The PDK used here is IHP SG13G2 with a modified .lib file: the timing, capacitance and power values were changed, while the .lef, .gds and wire RC files are unchanged. All results below are for the modified .lib, and differ from what the original PDK gives.

--- config.mk ---
export PLATFORM = ihp-sg13g2
export DESIGN_NAME = row_conv_engine
export DESIGN_NICKNAME = d
export VERILOG_FILES = /design/src/rtl/conv_pkg.sv /design/src/rtl/q_round_sat.sv /design/src/rtl/row_conv_engine.sv
export SDC_FILE = /design/constraint.sdc
export NUM_CORES = 1
export LEC_CHECK = 0
export CAP_MARGIN = 10
export CORE_MARGIN = 20
export CORE_UTILIZATION = 35
export CTS_CLUSTER_SIZE = 5
export DETAILED_ROUTE_END_ITERATION = 12
export DONT_BUFFER_PORTS = 1
export LIB_FILES = /design/modified/sg13g2_stdcell_typ_1p20V_25C.lib
export PLACE_DENSITY = 0.53
export SETUP_SLACK_MARGIN = 0.5
export SLEW_MARGIN = 15
export SYNTH_ARGS = -nofsm -noshare
export SYNTH_HDL_FRONTEND = slang
export SYNTH_HIERARCHICAL = 1
export SYNTH_SLANG_ARGS = --single-unit
--- constraint.sdc ---
create_clock -name clk -period 10.02 [get_ports clk]
set_clock_uncertainty 0.1 [all_clocks]
set_input_delay 2.004 -clock clk [delete_from_list [all_inputs] [get_ports clk]]
set_output_delay 2.004 -clock clk [all_outputs]
set_load 0.02 [all_outputs]
--- src/rtl/conv_pkg.sv ---
// Shared types and fixed-point helpers for the CNN row datapath.
// round_sat works on a wide signed container so any block can reuse it.
package conv_pkg;

  typedef enum logic [1:0] {IDLE, LOAD, MAC, OUT} state_t;

  localparam int RS_W = 128;

  // Round half toward +inf, then clamp to a data_w-bit signed range.
  function automatic logic signed [RS_W-1:0] round_sat(
    input logic signed [RS_W-1:0] acc,
    input int                     frac_w,
    input int                     data_w
  );
    logic signed [RS_W-1:0] one;
    logic signed [RS_W-1:0] r;
    logic signed [RS_W-1:0] hi;
    logic signed [RS_W-1:0] lo;
    one = {{(RS_W-1){1'b0}}, 1'b1};
    r   = acc;
    if (frac_w > 0) begin
      r = r + (one <<< (frac_w - 1));
      r = r >>> frac_w;
    end
    hi = (one <<< (data_w - 1)) - one;
    lo = -(one <<< (data_w - 1));
    if (r > hi) begin
      r = hi;
    end else if (r < lo) begin
      r = lo;
    end
    return r;
  endfunction

endpackage

--- src/rtl/q_round_sat.sv ---
// Combinational round + saturate + optional ReLU from an accumulator
// to a Q(DATA_W-FRAC_W).FRAC_W result.
module q_round_sat
  import conv_pkg::*;
#(
  parameter int ACC_W  = 40,
  parameter int DATA_W = 16,
  parameter int FRAC_W = 8
) (
  input  logic signed [ACC_W-1:0]  acc_i,
  input  logic                     relu_i,
  output logic signed [DATA_W-1:0] res_o
);

  if (ACC_W > RS_W) begin : g_bad_acc
    $error("q_round_sat: ACC_W exceeds helper container width");
  end

  logic signed [RS_W-1:0] acc_ext;
  logic signed [RS_W-1:0] sat;

  assign acc_ext = {{(RS_W-ACC_W){acc_i[ACC_W-1]}}, acc_i};
  assign sat     = round_sat(acc_ext, FRAC_W, DATA_W);

  always_comb begin
    res_o = sat[DATA_W-1:0];
    if (relu_i && (sat < 0)) begin
      res_o = '0;
    end
  end

endmodule

--- src/rtl/row_conv_engine.sv ---
// 1-D strided convolution over one buffered input row using a single
// time-multiplexed MAC; results leave through a valid/ready port.
module row_conv_engine
  import conv_pkg::*;
#(
  parameter  int DATA_W  = 16,
  parameter  int FRAC_W  = 8,
  parameter  int IN_LEN  = 28,
  parameter  int K       = 8,
  parameter  int STRIDE  = 2,
  parameter  int ACC_W   = 40,
  localparam int OUT_LEN = (IN_LEN - K) / STRIDE + 1
) (
  input  logic                       clk,
  input  logic                       rst_n,
  input  logic                       start,
  input  logic                       relu_en,
  input  logic                       kw_en,
  input  logic [$clog2(K)-1:0]       kw_addr,
  input  logic signed [DATA_W-1:0]   kw_data,
  input  logic                       in_valid,
  output logic                       in_ready,
  input  logic signed [DATA_W-1:0]   in_data,
  output logic                       out_valid,
  input  logic                       out_ready,
  output logic signed [DATA_W-1:0]   out_data,
  output logic [$clog2(OUT_LEN)-1:0] out_idx,
  output logic                       busy,
  output logic                       done
);

  localparam int KA_W = $clog2(K);
  localparam int NA_W = $clog2(IN_LEN);
  localparam int OI_W = $clog2(OUT_LEN);

  localparam logic [NA_W-1:0] LAST_N   = NA_W'(IN_LEN - 1);
  localparam logic [KA_W-1:0] LAST_TAP = KA_W'(K - 1);
  localparam logic [OI_W-1:0] LAST_IDX = OI_W'(OUT_LEN - 1);
  localparam logic [NA_W-1:0] STEP     = NA_W'(STRIDE);
  localparam logic [KA_W:0]   K_LIM    = (KA_W + 1)'(K);

  if (K > IN_LEN) begin : g_bad_k
    $error("row_conv_engine: K must not exceed IN_LEN");
  end
  if (((IN_LEN - K) % STRIDE) != 0) begin : g_bad_stride
    $error("row_conv_engine: (IN_LEN-K) must be a multiple of STRIDE");
  end
  if (ACC_W < 2 * DATA_W + $clog2(K)) begin : g_bad_acc
    $error("row_conv_engine: ACC_W too small for K products");
  end

  logic signed [DATA_W-1:0] kern_q    [K];
  logic signed [DATA_W-1:0] row_buf_q [IN_LEN];

  state_t                   state_q;
  logic [NA_W-1:0]          n_q;
  logic [NA_W-1:0]          base_q;
  logic [KA_W-1:0]          tap_q;
  logic [OI_W-1:0]          idx_q;
  logic signed [ACC_W-1:0]  acc_q;
  logic                     relu_q;
  logic signed [DATA_W-1:0] out_data_q;
  logic                     done_q;

  logic [NA_W-1:0]            rd_addr;
  logic signed [2*DATA_W-1:0] prod;
  logic signed [ACC_W-1:0]    acc_d;
  logic signed [DATA_W-1:0]   res;

  assign rd_addr = base_q + NA_W'(tap_q);
  assign prod    = row_buf_q[rd_addr] * kern_q[tap_q];
  assign acc_d   = acc_q + {{(ACC_W-2*DATA_W){prod[2*DATA_W-1]}}, prod};

  // Rounded on the accumulator's next value so the result is ready the
  // cycle OUT is entered, giving K+1 cycles per output.
  q_round_sat #(
    .ACC_W (ACC_W),
    .DATA_W(DATA_W),
    .FRAC_W(FRAC_W)
  ) u_round_sat (
    .acc_i (acc_d),
    .relu_i(relu_q),
    .res_o (res)
  );

  // Storage arrays carry no reset so they map onto plain memory.
  always_ff @(posedge clk) begin
    if (state_q == IDLE && kw_en && ({1'b0, kw_addr} < K_LIM)) begin
      kern_q[kw_addr] <= kw_data;
    end
    if (state_q == LOAD && in_valid) begin
      row_buf_q[n_q] <= in_data;
    end
  end

  always_ff @(posedge clk or negedge rst_n) begin
    if (!rst_n) begin
      state_q    <= IDLE;
      n_q        <= '0;
      base_q     <= '0;
      tap_q      <= '0;
      idx_q      <= '0;
      acc_q      <= '0;
      relu_q     <= 1'b0;
      out_data_q <= '0;
      done_q     <= 1'b0;
    end else begin
      done_q <= 1'b0;
      case (state_q)
        IDLE: begin
          if (start) begin
            state_q <= LOAD;
            relu_q  <= relu_en;
            n_q     <= '0;
            base_q  <= '0;
            idx_q   <= '0;
          end
        end
        LOAD: begin
          if (in_valid) begin
            n_q <= n_q + 1'b1;
            if (n_q == LAST_N) begin
              state_q <= MAC;
              tap_q   <= '0;
              acc_q   <= '0;
            end
          end
        end
        MAC: begin
          acc_q <= acc_d;
          tap_q <= tap_q + 1'b1;
          if (tap_q == LAST_TAP) begin
            out_data_q <= res;
            state_q    <= OUT;
          end
        end
        OUT: begin
          if (out_ready) begin
            if (idx_q == LAST_IDX) begin
              done_q  <= 1'b1;
              state_q <= IDLE;
            end else begin
              base_q  <= base_q + STEP;
              idx_q   <= idx_q + 1'b1;
              tap_q   <= '0;
              acc_q   <= '0;
              state_q <= MAC;
            end
          end
        end
        default: state_q <= IDLE;
      endcase
    end
  end

  assign in_ready  = (state_q == LOAD);
  assign out_valid = (state_q == OUT);
  assign busy      = (state_q != IDLE);
  assign out_data  = out_data_q;
  assign out_idx   = idx_q;
  assign done      = done_q;

endmodule

--- ihp-sg13g2_excerpts/config.mk ---
# Some lines of ihp-sg13g2/config.mk
# A value set with ?= is a default, which the design's own settings replace.
export DONT_USE_CELLS += \
sg13g2_lgcp_1 \
sg13g2_sighold \
sg13g2_slgcp_1 \
sg13g2_dfrbp_2
export IO_PLACER_V ?= Metal2
export IO_PLACER_H ?= Metal3
export MIN_ROUTING_LAYER    ?= Metal2
export MAX_ROUTING_LAYER    ?= Metal5
--- ihp-sg13g2_excerpts/tech.lef ---
# Some lines of ihp-sg13g2/lef/sg13g2_tech.lef
LAYER Metal1
  TYPE ROUTING ;
  DIRECTION HORIZONTAL ;
  PITCH 0.42 ;
  WIDTH 0.16 ;
END Metal1
LAYER Metal2
  TYPE ROUTING ;
  DIRECTION VERTICAL ;
  PITCH 0.48 ;
  WIDTH 0.20 ;
END Metal2
LAYER Metal3
  TYPE ROUTING ;
  DIRECTION HORIZONTAL ;
  PITCH 0.42 ;
  WIDTH 0.20 ;
END Metal3
LAYER Metal4
  TYPE ROUTING ;
  DIRECTION VERTICAL ;
  PITCH 0.48 ;
  WIDTH 0.20 ;
END Metal4
LAYER Metal5
  TYPE ROUTING ;
  DIRECTION HORIZONTAL ;
  PITCH 0.42 ;
  WIDTH 0.20 ;
END Metal5
# Some lines of ihp-sg13g2/lef/sg13g2_stdcell.lef
SITE CoreSite
  CLASS CORE ;
  SIZE 0.48 BY 3.78 ;
END CoreSite
--- ihp-sg13g2_excerpts/setRC.tcl ---
# Some lines of ihp-sg13g2/setRC.tcl
# kohm/um and pF/um, for estimates until the routed wires are extracted.
set_layer_rc -layer Metal2 -resistance 2.53519E-03 -capacitance 1.69121E-04
set_layer_rc -layer Metal3 -resistance 1.54329E-03 -capacitance 1.82832E-04
set_layer_rc -layer Metal4 -resistance 6.31424E-04 -capacitance 1.66454E-04
set_layer_rc -layer Metal5 -resistance 6.84051E-04 -capacitance 8.57431E-05
set_wire_rc -signal -resistance 2.07259E-03 -capacitance 1.73072E-04
set_wire_rc -clock -resistance 2.48603E-03 -capacitance 1.44812E-04
--- ihp-sg13g2_excerpts/modified/cells.lib ---
/* modified .lib: these are not the original PDK's values */
/* An excerpt, not the whole library; the values are the modified ones that the flow read. Cells:
   for some kinds of gate, the type with the most instances after synthesis of run 1. Some cells of
   the worst setup path after layout of run 1 are included. Some of that path's arcs have their
   delay table, with only the index points near the path's slews and loads. Where several tables fit
   an arc's edges, the slowest sets its delay; tables that set no delay on this path are left out.
   Further tables are examples, with their first few index points only. Other cells, attributes and
   tables are omitted. */
/* /design/modified/sg13g2_stdcell_typ_1p20V_25C.lib (modified) */
library (sg13g2_stdcell_typ_1p20V_25C) {
  delay_model : table_lookup;
  capacitive_load_unit (1,pf);
  leakage_power_unit : "1pW";
  time_unit : "1ns";
  voltage_unit : "1V";
  nom_voltage : 1.2;
  power_lut_template (POWER_7x7ds1) {
    variable_1 : input_transition_time;
    variable_2 : total_output_net_capacitance;
  }
  lu_table_template (TIMING_DELAY_7x7ds1) {
    variable_1 : input_net_transition;
    variable_2 : total_output_net_capacitance;
  }
  power_lut_template (passive_POWER_7x1ds1) {
    variable_1 : input_transition_time;
  }
  cell (sg13g2_a21o_2) {
    area : 14.5152;
    pin (X) {
      direction : "output";
      function : "((A1*A2)+B1)";
      timing () {
        related_pin : "A1";
        timing_sense : positive_unate;
        timing_type : combinational;
        when : "!B1";
        cell_fall (TIMING_DELAY_7x7ds1) {
          index_1 ("0.0186, 0.0966");
          index_2 ("0.001, 0.0468, 0.078");
          values ( \
            "0.125461, 0.2078, 0.247847", \
            "0.158626, 0.241402, 0.281785" \
          );
        }
      }
    }
    pin (A1) {
      direction : "input";
      capacitance : 0.00275379;
    }
    pin (A2) {
      direction : "input";
      capacitance : 0.00274776;
    }
    pin (B1) {
      direction : "input";
      capacitance : 0.0026111;
    }
  }
  cell (sg13g2_a21oi_1) {
    area : 9.072;
    cell_leakage_power : 104.174;
    pin (Y) {
      direction : "output";
      function : "!((A1*A2)+B1)";
    }
    pin (A1) {
      direction : "input";
      capacitance : 0.00286322;
    }
    pin (A2) {
      direction : "input";
      capacitance : 0.00289702;
    }
    pin (B1) {
      direction : "input";
      capacitance : 0.00273438;
    }
  }
  cell (sg13g2_and2_1) {
    area : 9.072;
    cell_leakage_power : 111.464;
    pin (X) {
      direction : "output";
      function : "(A*B)";
      timing () {
        related_pin : "A";
        timing_sense : positive_unate;
        timing_type : combinational;
        cell_rise (TIMING_DELAY_7x7ds1) {
          index_1 ("0.0186, 0.0966, 0.174");
          index_2 ("0.001, 0.0234");
          values ( \
            "0.0616567, 0.125626", \
            "0.0915931, 0.156468", \
            "0.111238, 0.176881" \
          );
        }
      }
    }
    pin (A) {
      direction : "input";
      capacitance : 0.00269511;
    }
    pin (B) {
      direction : "input";
      capacitance : 0.00268829;
    }
  }
  cell (sg13g2_buf_1) {
    area : 7.2576;
    cell_leakage_power : 62.8807;
    pin (X) {
      direction : "output";
      function : "A";
    }
    pin (A) {
      direction : "input";
      capacitance : 0.00217285;
    }
  }
  cell (sg13g2_buf_2) {
    area : 9.072;
    pin (X) {
      direction : "output";
      function : "A";
      timing () {
        related_pin : "A";
        timing_sense : positive_unate;
        timing_type : combinational;
        cell_rise (TIMING_DELAY_7x7ds1) {
          index_1 ("0.0186, 0.0966, 0.174");
          index_2 ("0.001, 0.0468, 0.078, 0.1296");
          values ( \
            "0.0549469, 0.123678, 0.166568, 0.23708", \
            "0.0916382, 0.161429, 0.204271, 0.274734", \
            "0.115378, 0.18662, 0.229529, 0.300079" \
          );
        }
      }
    }
    pin (A) {
      direction : "input";
      capacitance : 0.00251449;
    }
  }
  cell (sg13g2_dfrbpq_1) {
    area : 48.9888;
    cell_leakage_power : 336.941;
    pin (Q) {
      direction : "output";
      function : "IQ";
    }
    pin (CLK) {
      direction : "input";
      capacitance : 0.00279738;
      internal_power () {
        rise_power (passive_POWER_7x1ds1) {
          index_1 ("0.0186, 0.0966");
          values ( \
            "0.00839557, 0.00810198" \
          );
        }
      }
    }
    pin (D) {
      direction : "input";
      capacitance : 0.00143382;
    }
    pin (RESET_B) {
      direction : "input";
      capacitance : 0.00513753;
    }
    ff (IQ,IQN) {
      clear : "RESET_B'";
      clocked_on : "CLK";
      next_state : "D";
    }
  }
  cell (sg13g2_dfrbpq_2) {
    area : 50.8032;
    pin (Q) {
      direction : "output";
      function : "IQ";
      timing () {
        related_pin : "CLK";
        timing_sense : non_unate;
        timing_type : rising_edge;
        cell_rise (TIMING_DELAY_7x7ds1) {
          index_1 ("0.0186, 0.0966");
          index_2 ("0.001, 0.0468, 0.078");
          values ( \
            "0.194276, 0.277524, 0.328053", \
            "0.237832, 0.321071, 0.371561" \
          );
        }
      }
    }
    pin (CLK) {
      direction : "input";
      capacitance : 0.00280685;
    }
    pin (D) {
      direction : "input";
      capacitance : 0.00143751;
    }
    pin (RESET_B) {
      direction : "input";
      capacitance : 0.00518203;
    }
    ff (IQ,IQN) {
      clear : "RESET_B'";
      clocked_on : "CLK";
      next_state : "D";
    }
  }
  cell (sg13g2_inv_1) {
    area : 5.4432;
    cell_leakage_power : 52.9227;
    pin (Y) {
      direction : "output";
      function : "!(A)";
      timing () {
        related_pin : "A";
        timing_sense : negative_unate;
        timing_type : combinational;
        cell_rise (TIMING_DELAY_7x7ds1) {
          index_1 ("0.0186, 0.0966");
          index_2 ("0.001, 0.0234, 0.039");
          values ( \
            "0.0240607, 0.0993294, 0.14992", \
            "0.0466051, 0.149033, 0.20164" \
          );
        }
      }
    }
    pin (A) {
      direction : "input";
      capacitance : 0.00226529;
    }
  }
  cell (sg13g2_mux2_1) {
    area : 18.144;
    cell_leakage_power : 246.339;
    pin (X) {
      direction : "output";
      function : "(!S*A0)+(S*A1)";
      timing () {
        related_pin : "A1";
        timing_sense : positive_unate;
        timing_type : combinational;
        cell_fall (TIMING_DELAY_7x7ds1) {
          index_1 ("0.0186, 0.0966");
          index_2 ("0.001, 0.0234");
          values ( \
            "0.126092, 0.223298", \
            "0.167278, 0.265768" \
          );
        }
      }
      internal_power () {
        related_pin : "S";
        rise_power (POWER_7x7ds1) {
          index_1 ("0.0186, 0.0966");
          index_2 ("0.001, 0.0234, 0.039");
          values ( \
            "0.0058999, 0.00614729, 0.00616517", \
            "0.00584053, 0.00607537, 0.00611333" \
          );
        }
      }
    }
    pin (A0) {
      direction : "input";
      capacitance : 0.00294738;
    }
    pin (A1) {
      direction : "input";
      capacitance : 0.00305769;
    }
    pin (S) {
      direction : "input";
      capacitance : 0.00535333;
    }
  }
  cell (sg13g2_nand2_1) {
    area : 7.2576;
    cell_leakage_power : 51.9972;
    pin (Y) {
      direction : "output";
      function : "!(A*B)";
    }
    pin (A) {
      direction : "input";
      capacitance : 0.0024819;
    }
    pin (B) {
      direction : "input";
      capacitance : 0.00256118;
    }
  }
  cell (sg13g2_nand4_1) {
    area : 10.8864;
    pin (Y) {
      direction : "output";
      function : "!(A*B*C*D)";
      timing () {
        related_pin : "A";
        timing_sense : negative_unate;
        timing_type : combinational;
        cell_fall (TIMING_DELAY_7x7ds1) {
          index_1 ("0.0966, 0.174, 0.3294");
          index_2 ("0.001, 0.0234, 0.039");
          values ( \
            "0.0941107, 0.304536, 0.443485", \
            "0.114924, 0.342102, 0.481926", \
            "0.144713, 0.409991, 0.556771" \
          );
        }
      }
    }
    pin (A) {
      direction : "input";
      capacitance : 0.00246909;
    }
    pin (B) {
      direction : "input";
      capacitance : 0.00258889;
    }
    pin (C) {
      direction : "input";
      capacitance : 0.002605;
    }
    pin (D) {
      direction : "input";
      capacitance : 0.00257943;
    }
  }
  cell (sg13g2_nor2_1) {
    area : 7.2576;
    cell_leakage_power : 77.9481;
    pin (Y) {
      direction : "output";
      function : "!(A+B)";
    }
    pin (A) {
      direction : "input";
      capacitance : 0.00294946;
    }
    pin (B) {
      direction : "input";
      capacitance : 0.00283149;
    }
  }
  cell (sg13g2_nor4_2) {
    area : 21.7728;
    pin (Y) {
      direction : "output";
      function : "!(A+B+C+D)";
      timing () {
        related_pin : "C";
        timing_sense : negative_unate;
        timing_type : combinational;
        cell_fall (TIMING_DELAY_7x7ds1) {
          index_1 ("0.0966, 0.174, 0.3294");
          index_2 ("0.001, 0.0468");
          values ( \
            "0.0676786, 0.152911", \
            "0.0870406, 0.196484", \
            "0.112504, 0.262316" \
          );
        }
      }
    }
    pin (A) {
      direction : "input";
      capacitance : 0.00558611;
    }
    pin (B) {
      direction : "input";
      capacitance : 0.00554565;
    }
    pin (C) {
      direction : "input";
      capacitance : 0.0055019;
    }
    pin (D) {
      direction : "input";
      capacitance : 0.00536795;
    }
  }
  cell (sg13g2_o21ai_1) {
    area : 9.072;
    cell_leakage_power : 81.0496;
    pin (Y) {
      direction : "output";
      function : "!((A1+A2)*B1)";
      timing () {
        related_pin : "A1";
        timing_sense : negative_unate;
        timing_type : combinational;
        cell_rise (TIMING_DELAY_7x7ds1) {
          index_1 ("0.0186, 0.0966, 0.174");
          index_2 ("0.001, 0.0234");
          values ( \
            "0.0668415, 0.223627", \
            "0.0953483, 0.256032", \
            "0.113884, 0.283765" \
          );
        }
      }
    }
    pin (A1) {
      direction : "input";
      capacitance : 0.00266352;
    }
    pin (A2) {
      direction : "input";
      capacitance : 0.00263907;
    }
    pin (B1) {
      direction : "input";
      capacitance : 0.00253561;
    }
  }
  cell (sg13g2_or2_1) {
    area : 9.072;
    cell_leakage_power : 99.9586;
    pin (X) {
      direction : "output";
      function : "(A+B)";
    }
    pin (A) {
      direction : "input";
      capacitance : 0.00254281;
    }
    pin (B) {
      direction : "input";
      capacitance : 0.00236603;
    }
  }
  cell (sg13g2_or4_1) {
    area : 14.5152;
    pin (X) {
      direction : "output";
      function : "(A+B+C+D)";
      timing () {
        related_pin : "A";
        timing_sense : positive_unate;
        timing_type : combinational;
        cell_fall (TIMING_DELAY_7x7ds1) {
          index_1 ("0.0966, 0.174");
          index_2 ("0.001, 0.0234, 0.039");
          values ( \
            "0.184884, 0.260527, 0.296877", \
            "0.201317, 0.277505, 0.313549" \
          );
        }
      }
    }
    pin (A) {
      direction : "input";
      capacitance : 0.00266549;
    }
    pin (B) {
      direction : "input";
      capacitance : 0.00257206;
    }
    pin (C) {
      direction : "input";
      capacitance : 0.00253832;
    }
    pin (D) {
      direction : "input";
      capacitance : 0.00245376;
    }
  }
  cell (sg13g2_tiehi) {
    area : 7.2576;
    cell_leakage_power : 33.0977;
    pin (L_HI) {
      direction : "output";
      function : "1";
    }
  }
  cell (sg13g2_xnor2_1) {
    area : 14.5152;
    cell_leakage_power : 210.348;
    pin (Y) {
      direction : "output";
      function : "!(A^B)";
      internal_power () {
        related_pin : "B";
        rise_power (POWER_7x7ds1) {
          index_1 ("0.0186, 0.0966, 0.174");
          index_2 ("0.001, 0.0234");
          values ( \
            "0.00684101, 0.00681258", \
            "0.00655102, 0.0066866", \
            "0.00655582, 0.00669859" \
          );
        }
      }
    }
    pin (A) {
      direction : "input";
      capacitance : 0.00562179;
    }
    pin (B) {
      direction : "input";
      capacitance : 0.00508831;
    }
  }
  cell (sg13g2_xor2_1) {
    area : 14.5152;
    pin (X) {
      direction : "output";
      function : "(A^B)";
      timing () {
        related_pin : "B";
        timing_sense : positive_unate;
        timing_type : combinational;
        when : "!A";
        cell_rise (TIMING_DELAY_7x7ds1) {
          index_1 ("0.0186, 0.0966");
          index_2 ("0.001, 0.0234");
          values ( \
            "0.0800989, 0.217581", \
            "0.113608, 0.253415" \
          );
        }
      }
    }
    pin (A) {
      direction : "input";
      capacitance : 0.00574527;
    }
    pin (B) {
      direction : "input";
      capacitance : 0.00513561;
    }
  }
}
The following results are with the modified .lib, not the original.
==> Word level (Yosys, flattened, before mapping) <==
Memory sizes are Yosys's and may differ from the RTL's.
Cells that the tools add are included.
Widths: inputs -> output; s select.
{ "totals": {"ff_bits": 77, "ram_bits": 576, "in_bits": 42, "out_inout_bits": 24, "wordCells": 85, "mem_count": 2} }
{ "mem_list": {"columns": ["memory", "words", "word_bits", "read_ports", "rd_ports_with_merged_regs", "wr", "line_no", "rtl"], "rows": [
  ["row_buf_q", 28, 16, 1, 0, 1, "row_conv_engine.sv:53", "logic signed [DATA_W-1:0] row_buf_q [IN_LEN];"],
  ["kern_q", 8, 16, 1, 0, 1, "row_conv_engine.sv:52", "logic signed [DATA_W-1:0] kern_q [K];"]
]} }
{ "classes": {"add_sub_neg": 7, "multipliers": 1, "order_cmp": 3, "n_eq_ne": 12, "mux": 37, "reduce_logical": 14} }
{ "ops": {"columns": ["cell", "count"], "rows": [
  ["$mux 128", 2],
  ["$mux 40", 4],
  ["$lt 128x1->1 const B", 1],
  ["$pmux 40 s3", 1],
  ["$add 40x9->41 const B", 1],
  ["$add 40x40->40", 1],
  ["$gt 33x16->1 const B", 1],
  ["$lt 33x16->1 const B", 1],
  ["$mul 16x16->32", 1],
  ["$mux 5", 4],
  ["$pmux 5 s2", 2],
  ["$mux 16", 1],
  ["$mux 2", 6],
  ["$mux 3", 4],
  ["$mux 4", 3],
  ["$reduce_and 5->1", 2],
  ["$pmux 3 s3", 1],
  ["$ne 2x2->1 const B", 4],
  ["$pmux 2 s4", 1],
  ["$pmux 4 s2", 1],
  ["$mux 1", 7],
  ["$reduce_bool 2->1", 3],
  ["$add 5x1->5 const B", 1],
  ["$add 5x2->5 const B", 1],
  ["other kinds (15)", 20]
]} }

==> Longest topological paths before layout <==
Gate-level depths: netlist of run 1.
An unclocked memory read counts as a cell.
{ "depth": {"ltp_word": 11, "depth_mapped": 66, "ltp_nobuf": 45} }

==> By module <==
The synthesis of run 1 kept the hierarchy.
{ "modules_own_cells": {"columns": ["module", "instances", "cells_per_inst", "area_per_inst_um2", "seq_area_each_um2"], "rows": [
  ["row_conv_engine", 1, 5463, 91715.0, 31940.7],
  ["q_round_sat", 1, 73, 865.5, 0.0]
]} }

==> Worst setup path before layout of run 1 <==
No wires, ideal clock.
{ "synth_path": {"kind": "reg-to-reg", "from": "reg base_q[1]", "to": "reg out_data_q[14] (netlist: out_data[14])", "setup_ns": 0.142, "t_arrival_ns": 7.743, "slack_ns": 2.036, "stages_incl_launch_ff": 59, "path_buffers": 13, "synth_period_minus_slack_ns": 7.984, "path_cell_list": "dfrbpq_1 > buf_8 > xor2_1 > buf_8 > buf_8 > mux4_1 > mux2_1 > mux4_1 > a221oi_1 > or3_1 > buf_4 > nand4_1 > buf_2 > a21o_2 > buf_8 > xor2_1 > xnor2_1 > xor2_1 > (+23 left out) > o21ai_1 > a21oi_2 > o21ai_1 > a22oi_1 > or3_1 > buf_8 > nand3_1 > a21o_1 > buf_4 > mux2_1 > xnor2_1 > nand4_1 > or4_1 > nor4_2 > nor4_2 > buf_8 > a21oi_2 > mux2_1"} }
{ "synth_between": {"elab_chain_len": 11, "elab_cells_between_ends": 12} }
{ "synth_rtl": {"columns": ["element", "line_no", "rtl"], "rows": [
  ["from (decl)", "row_conv_engine.sv:57", "logic [NA_W-1:0] base_q;"],
  ["from (signal assigned)", "row_conv_engine.sv:143", "base_q <= base_q + STEP;"],
  ["$add 5x3->5 (*)", "row_conv_engine.sv:70", "assign rd_addr = base_q + NA_W'(tap_q);"],
  ["$mem_v2 28x16 (*)", null, null],
  ["$mul 16x16->32 (*)", "row_conv_engine.sv:71", "assign prod = row_buf_q[rd_addr] * kern_q[tap_q];"],
  ["$add 40x40->40 (*)", "row_conv_engine.sv:72", "assign acc_d = acc_q + {{(ACC_W-2*DATA_W){prod[2*DATA_W-1]}}, prod};"],
  ["via acc_d[37]", "row_conv_engine.sv:67", "logic signed [ACC_W-1:0] acc_d;"],
  ["$add 40x9->41 (*)", "conv_pkg.sv:22", "r = r + (one <<< (frac_w - 1));"],
  ["$lt 33x16->1", "conv_pkg.sv:29", "end else if (r < lo) begin"],
  ["$mux 128", "conv_pkg.sv:29", null],
  ["$mux 128 (*)", "conv_pkg.sv:27", "if (r > hi) begin"],
  ["$lt 128x1->1", "q_round_sat.sv:27", "if (relu_i && (sat < 0)) begin"],
  ["$logic_and 1x1->1", "q_round_sat.sv:27", null],
  ["$mux 16 (*)", "q_round_sat.sv:27", null],
  ["via res[14]", "row_conv_engine.sv:68", "logic signed [DATA_W-1:0] res;"],
  ["to (signal assigned)", "row_conv_engine.sv:133", "out_data_q <= res;"],
  ["to (decl)", "row_conv_engine.sv:62", "logic signed [DATA_W-1:0] out_data_q;"]
]} }
Mark *: on every way through the listed nets, which the timed path passes. The rest lies on a longest branch.
A chain may end at the register's enable or synchronous reset.

==> Worst setup path in the final report of run 1 <==
{ "layout_path": {"from": "reg base_q[1]", "to": "reg out_data_q[4] (netlist: out_data[4])"} }
The elaborated chain is that of the path after synthesis.

==> Cells and area after synthesis of run 1, for the excerpt's cell types <==
{ "synth_cells_by_type": {"columns": ["cell", "count", "area_um2"], "rows": [
  ["mux2_1", 665, 12065.8],
  ["dfrbpq_1", 652, 31940.7],
  ["buf_1", 475, 3447.4],
  ["nand2_1", 445, 3229.6],
  ["xnor2_1", 414, 6009.3],
  ["a21oi_1", 353, 3202.4],
  ["o21ai_1", 291, 2640.0],
  ["nor2_1", 290, 2104.7],
  ["xor2_1", 151, 2191.8],
  ["and2_1", 130, 1179.4],
  ["inv_1", 119, 647.7],
  ["buf_2", 114, 1034.2],
  ["nand4_1", 70, 762.0],
  ["or2_1", 57, 517.1],
  ["or4_1", 8, 116.1],
  ["nor4_2", 5, 108.9],
  ["a21o_2", 1, 14.5],
  ["tiehi", 1, 7.3],
  ["types not in the excerpt (24)", 1295, 21361.7],
  ["total", 5536, 92580.5]
]} }

==> Cell delays on the worst setup path of the routed design of run 1 <==
Extracted parasitics: loads include the wires, and delays are computed at the effective capacitance, not at the whole load.
{ "layout_path_start": {"kind": "reg-to-reg", "launch_clk_at_ns": 0.3865} }
{ "layout_arcs": {"columns": ["cell", "pins", "edges", "input_wire_delay_ns", "in_slew_ns", "output_load_pF", "cell_delay_ns"], "rows": [
  ["dfrbpq_2", "CLK->Q", "rise->rise", 0.0000, 0.0204, 0.0341, 0.2552],
  ["xor2_1", "A->X", "rise->rise", 0.0007, 0.0926, 0.0094, 0.1674],
  ["buf_2", "A->X", "rise->rise", 0.0001, 0.1120, 0.0138, 0.1159],
  ["buf_8", "A->X", "rise->rise", 0.0003, 0.0410, 0.0730, 0.0920],
  ["buf_8", "A->X", "rise->rise", 0.0028, 0.0479, 0.0994, 0.1049],
  ["buf_4", "A->X", "rise->rise", 0.0027, 0.0608, 0.0416, 0.1241],
  ["buf_2", "A->X", "rise->rise", 0.0005, 0.0561, 0.0815, 0.1877],
  ["mux4_1", "S0->X", "rise->fall", 0.0033, 0.1683, 0.0104, 0.3791],
  ["mux2_1", "A1->X", "fall->fall", 0.0002, 0.0792, 0.0121, 0.2068],
  ["mux4_1", "A3->X", "fall->fall", 0.0003, 0.0794, 0.0090, 0.2915],
  ["buf_8", "A->X", "fall->fall", 0.0000, 0.0804, 0.0351, 0.1020],
  ["buf_1", "A->X", "fall->fall", 0.0021, 0.0293, 0.0498, 0.1666],
  ["(+34 left out)", null, null, null, null, null, null],
  ["a22oi_1", "A2->Y", "fall->rise", 0.0000, 0.0557, 0.0109, 0.1449],
  ["nand3_1", "B->Y", "rise->fall", 0.0001, 0.1364, 0.0035, 0.1186],
  ["a21o_2", "A1->X", "fall->fall", 0.0000, 0.0923, 0.0322, 0.2127],
  ["mux2_1", "S->X", "fall->rise", 0.0007, 0.0813, 0.0126, 0.2318],
  ["xor2_1", "B->X", "rise->rise", 0.0001, 0.0877, 0.0086, 0.1572],
  ["nand4_1", "A->Y", "rise->fall", 0.0001, 0.1097, 0.0036, 0.1226],
  ["or4_1", "A->X", "fall->fall", 0.0000, 0.1048, 0.0160, 0.2370],
  ["nor4_2", "C->Y", "fall->rise", 0.0001, 0.0737, 0.0115, 0.2062],
  ["nor4_2", "C->Y", "rise->fall", 0.0001, 0.2298, 0.0107, 0.1225],
  ["buf_4", "A->X", "fall->fall", 0.0001, 0.0805, 0.0344, 0.1131],
  ["a21oi_1", "B1->Y", "fall->rise", 0.0001, 0.0403, 0.0052, 0.0836],
  ["mux2_1", "A0->X", "rise->rise", 0.0000, 0.0766, 0.0035, 0.1452]
]} }
{ "layout_capture": {"t_arrival_ns": 9.0232, "t_required_ns": 10.1726, "slack_ns": 1.1495} }

The following results are with the modified .lib, not the original.
==> results of run 1 <==
## layout make-up
cell class	instances	area, um2
Tie cell	576	4180
Clock buffer	184	8310
Fill cell	16018	159000
Inverter	120	655
Clock inverter	1	7.26
Multi-Input combinational cell	4027	52800
Timing Repair Buffer	657	5820
Sequential cell	652	31900
## worst register-to-register path: cells and delay by family, from the launching register on
family	cells	stage delay, ns
AO/OA/AOI/OAI	16	2.07
buffers and inverters	12	1.56
multiplexers	5	1.26
flip-flops	1	0.26
XOR/XNOR	8	1.32
AND/OR/NAND/NOR	16	2.16
## state kept, by name, summed over array words and instances (netlist names)
register and flops:
done 1, n_q 5, tap_q 3, base_q 4, out_idx 4, row_buf_q 448
state_q 2, kern_q 128, acc_q 40, out_data 16, relu_q 1
## placed cells by master, fill, tap and decap left out, types with 7 or more instances in the layout
| cell type | instances |
|---|---|
| a22oi_1 | 76 |
| buf_2 | 112 |
| buf_8 | 39 |
| and2_1 | 129 |
| buf_1 | 478 |
| nand2b_1 | 76 |
| mux4_1 | 212 |
| nand3b_1 | 24 |
| dfrbpq_1 | 648 |
| nor2_2 | 8 |
| nand4_1 | 70 |
| nand2_1 | 439 |
| a21oi_2 | 35 |
| nand3_1 | 104 |
| buf_16 | 183 |
| xnor2_1 | 414 |
| and4_1 | 12 |
| o21ai_1 | 291 |
| or4_1 | 8 |
| a21o_1 | 132 |
| nand2_2 | 9 |
| buf_4 | 29 |
| nor3_2 | 10 |
| xor2_1 | 150 |
| nor3_1 | 40 |
| or2_1 | 57 |
| or3_1 | 45 |
| a221oi_1 | 106 |
| and3_1 | 30 |
| mux2_2 | 7 |
| mux2_1 | 662 |
| nor4_2 | 9 |
| nor2b_1 | 209 |
| a21oi_1 | 344 |
| tiehi | 576 |
| nor4_1 | 17 |
| inv_1 | 119 |
| nor2_1 | 286 |
## layer usage
layer   routed length, um  global-route usage, %
Metal2             111000                   21.0
Metal3              90400                   13.6
Metal4               8150                  0.353
Metal5                190                0.00661
## final timing paths
| path | from | to | slack, ns |
|---|---|---|---|
| max in group asynchronous | rst_n | n_q[3] | 8.04 |
| worst max register to register | base_q[1] | out_data[4] | 1.15 |
| worst min-delay path | acc_q[8] | acc_q[8] | 0.28 |
| worst min register to register | acc_q[8] | acc_q[8] | 0.28 |
| worst max-delay path | base_q[1] | out_data[4] | 1.15 |
| min in group asynchronous | rst_n | acc_q[11] | 1.64 |
## timing repair
action | in CTS | in global routing
endpoints found under the setup margin | 16 | 16
setup buffers | 42 | 173
pin swaps | 22 | 124
gates resized for setup | 13 | 110
endpoints found under the hold margin | 0 | 0
## through the flow
stage	util (%)	setup slack (ns)	hold WS (ns)	instance area (um2)	TNS [ns]
floorplan	-	2.04	0.225	96700	0
global placement	35.4	0.00212	0.257	92800	0
detailed placement	35.4	-0.0594	0.270	92800	-0.431
CTS	38.8	0.501	0.277	102000	0
global route	39.5	0.412	0.290	104000	0
finish	39.5	1.15	0.277	104000	0
==> flow_summary.json, run 1 <==
{
  "area_growth_pct": 12.1,
  "maxCapViolCount": 0,
  "slew_headroom_pct": 50.7,
  "drt_iter0_markers": 2193,
  "h-tree-depth": 5,
  "grt_start_max_net_pins": 77,
  "vias": 40773,
  "crit_path_end_kind": "flop",
  "synthesis.instances": 5535,
  "slew_viol_final": 0,
  "cp-start-kind": "flop",
  "worstMarginPinSlew_ns": 1.24,
  "status": "complete, but fails checks",
  "io_pins": 66,
  "cpMaxStageDelayCell": "mux4_1",
  "postRouteAntennaNets": 0,
  "place.gp.congestion": 0.506,
  "r2r_cells": 57,
  "syn_area_mm2": 0.0926,
  "hp-class": "flop to flop",
  "min_path_cells": 2,
  "placeableCoreArea_mm2": 0.262,
  "antennaDiodeCount": 0,
  "grt_pass1_wl_um": 305000,
  "critPathTopFamily": "simple AND/OR/NAND/NOR gates",
  "yosys_warnings": 4,
  "max_stage_delay_ns": 0.38,
  "dp.cells": 5817,
  "avgRoutedWirePerCell_um": 33.7,
  "dr.pass1.iters": 5,
  "clk_latency_ns": 0.41,
  "critPathMaxFanout": 8,
  "final_hold_viol_count": 0,
  "num_rows": 135,
  "cpMostUsedCell": "o21ai_1",
  "cts-buffers-inserted": 180,
  "syn_area_per_cell_um2": 16.7,
  "cp_num_cells": 57,
  "dpl.hpwl_um": 161000,
  "drt_wl_total_um": 209000,
  "instances_no_fill": 6217,
  "grtUsageTotal_pct": 8.57,
  "portBuffers": 0,
  "die_x_um": 554,
  "layout_min_cycle_time_ns": 8.87,
  "fmax_ghz": 0.113,
  "clock_sinks": 652,
  "drc": 0,
  "drive_above_1_share_pct": 7.45,
  "crit_buf_inv": 12,
  "violations": "max-fanout violations",
  "worst_ep_required_time_ns": 10.17,
  "timing.final.crit_share_pct": 88.5,
  "viasPerCell": 6.56,
  "cts.clk_slew.worst_paths_ns": 0.02,
  "clock_path_buffers": 4,
  "cts_tree": "built",
  "cts-root-buf": "buf_16",
  "overflow": 0,
  "tapCellCount": 0,
  "setup_viol": 0,
  "start_util_pct": 35.3,
  "drv_fanout": 1,
  "grt_pass1_vias": 40188,
  "antenna_found_initial": 2,
  "arrival_ns": 9.02,
  "ctsHoldBuffers": 0,
  "die-area_mm2": 0.307,
  "nets": 6256,
  "crit_type": "flop to flop",
  "rsz0062_at_grt": "false",
  "dieHeight_um": 554
}
Power of run 1 is left out: the tool's default activity adds up to more than one toggle a clock period on the data nets, which glitch-free logic cannot reach.
==> run 2, diff against run 1 <==
--- a/config.mk
+++ b/config.mk
@@ -7,12 +7,12 @@
 export LEC_CHECK = 0
 export CAP_MARGIN = 10
 export CORE_MARGIN = 20
-export CORE_UTILIZATION = 35
+export CORE_UTILIZATION = 60
 export CTS_CLUSTER_SIZE = 5
 export DETAILED_ROUTE_END_ITERATION = 12
 export DONT_BUFFER_PORTS = 1
 export LIB_FILES = /design/modified/sg13g2_stdcell_typ_1p20V_25C.lib
-export PLACE_DENSITY = 0.53
+export PLACE_DENSITY = 0.82
 export SETUP_SLACK_MARGIN = 0.5
 export SLEW_MARGIN = 15
 export SYNTH_ARGS = -nofsm -noshare
The following results are with the modified .lib, not the original.
==> flow_summary.json, run 2 (synthesis results as in run 1) <==
{
  "status": "complete, but fails checks",
  "violations": "max-fanout violations",
  "fin_area_mm2": 0.103,
  "critPathMaxFanout": 8,
  "nets": 6270,
  "wl_metal4_um": 20700,
  "layout_min_cycle_time_ns": 9.42,
  "cts-buffers-inserted": 180,
  "seq_area_mm2": 0.0319,
  "drv_fanout": 1,
  "slew_headroom_pct": 58.2,
  "setup_tns_ns": 0,
  "crit_path_end_kind": "flop",
  "overflow": 0,
  "timing.final.crit_share_pct": 94.0,
  "start_util_pct": 60.6,
  "fin_hold_ws_ns": 0.261,
  "dp.cells": 5797,
  "drt_iter0_markers": 3719,
  "hp-start": "acc_q[27]",
  "clk_latency_ns": 0.40,
  "instances_no_fill": 6230,
  "grt_start_max_net_pins": 77,
  "final_common_cell": "mux2_1",
  "postRouteAntennaNets": 0,
  "grt_pass1_wl_um": 306000,
  "r2r-start": "tap_q[0]",
  "h-tree-depth": 5,
  "num_rows": 103,
  "r2r_cells": 75,
  "dpl.hpwl_um": 140000,
  "place.gp.congestion": 0.516,
  "dieHeight_um": 433,
  "wl_metal3_um": 81000,
  "reg.largest.list": "row_buf_q x448, kern_q x128, acc_q x40",
  "ctsHoldBuffers": 0,
  "tapCellCount": 0,
  "cpMostUsedCell": "buf_1",
  "antenna_found_initial": 0,
  "min_path_cells": 2,
  "cts_tree": "built",
  "layout_common_cells": "662 x mux2_1, 651 x dfrbpq_1, 576 x tiehi",
  "worstMarginPinSlew_ns": 1.05,
  "antennaDiodeCount": 0,
  "clock_path_buffers": 4,
  "highest_layer": "Metal5",
  "grtUsageTotal_pct": 13.6,
  "min_to": "acc_q[27]",
  "worst_ep_required_time_ns": 10.17,
  "arrival_ns": 9.56,
  "fmax_ghz": 0.106,
  "reg2reg_slack_ns": 0.60,
  "metal2_length_um": 110000,
  "die-area_mm2": 0.187,
  "placed_area_mm2": 0.0927,
  "vias": 44346,
  "cp-start-kind": "flop",
  "placeableCoreArea_mm2": 0.153,
  "rsz0062_at_grt": "false",
  "drive_above_1_share_pct": 6.73,
  "multi_input_area_mm2": 0.0528,
  "clock_sinks": 652,
  "maxCapViolCount": 0,
  "io_pins": 66,
  "largest_reg_flops": 448,
  "avgRoutedWirePerCell_um": 34.0,
  "die_x_um": 433,
  "top_register": "row_buf_q",
  "drc": 0,
  "drt_wl_total_um": 212000,
  "setup_viol": 0,
  "portBuffers": 0,
  "hp-class": "flop to flop",
  "area_growth_pct": 11.7,
  "cts.clk_slew.worst_paths_ns": 0.02,
  "max_stage_delay_ns": 0.34,
  "grt_pass1_vias": 41086,
  "dr.pass1.iters": 5,
  "fill_cells": 6520,
  "cpMaxStageDelayCell": "dfrbpq_2",
  "cts-root-buf": "buf_16",
  "crit_type": "flop to flop",
  "final_hold_viol_count": 0,
  "timing.rr.end": "out_data[9]",
  "viasPerCell": 7.12,
  "slew_viol_final": 0
}
==> run 2: cell types whose count changed in the layout (fill, tap and decap cells not counted), moves of 3 or more <==
| cell | change |
|---|---|
| a21oi_1 | +4 |
| a21oi_2 | -4 |
| buf_1 | +39 |
| buf_8 | -23 |
| dfrbpq_1 | +3 |
| dfrbpq_2 | -3 |
| nor2_1 | +3 |
| nor2_2 | -3 |
==> run 2: routing by layer <==
layer / GRT usage [%] / vias to the layer above
Metal1: - / 20673
Metal2: 35.5 / 21063
Metal3: 19.0 / 2550
Metal4: 1.87 / 60
Metal5: 0.0143 / -
==> run 2: critical path, delay by kind of cell, from the launching register on <==
| family | cells | cell delay (ns) |
|---|---|---|
| compound gates | 9 | 1.38 |
| xor+xnor | 5 | 0.87 |
| buf+inv | 48 | 4.23 |
| flops | 1 | 0.34 |
| mux | 4 | 1.05 |
| simple gates | 9 | 1.27 |
==> run 2: repair_timing <==
action | in CTS | in global routing
setup endpoints to repair | 16 | 16
setup buffers | 15 | 234
pin swaps | 7 | 100
resized for setup | 5 | 83
==> run 2: stage by stage <==
step / setup WS (ns) / util [%]
6_report: 0.604 / 67.7
5_1_grt: 0.0405 / 67.7
4_1_cts: 0.503 / 66.3
3_5_place_dp: 0.130 / 60.7
3_3_place_gp: 0.417 / 60.7
2_1_floorplan: 2.04 / -
==> run 2: worst max path at each step <==
stage,from,to,slack (ns)
5_1_grt,tap_q[0],out_data[7],0.04
4_1_cts,tap_q[1],out_data[9],0.50
3_3_place_gp,base_q[1],out_data[11],0.42
3_5_place_dp,base_q[1],out_data[9],0.13
6_report,tap_q[0],out_data[9],0.60
2_1_floorplan,base_q[1],out_data[14],2.04
==> run 2: area by class of cell <==
cell class	instances	area share (%)
clock buffers	183	8.03
inverters	120	0.635
flip-flops and latches	652	30.9
repair buffers	671	5.35
multi-input cells	4027	51.0
tie cells	576	4.04
clock inverters	1	0.0105
Power of run 2 is left out for the same reason.
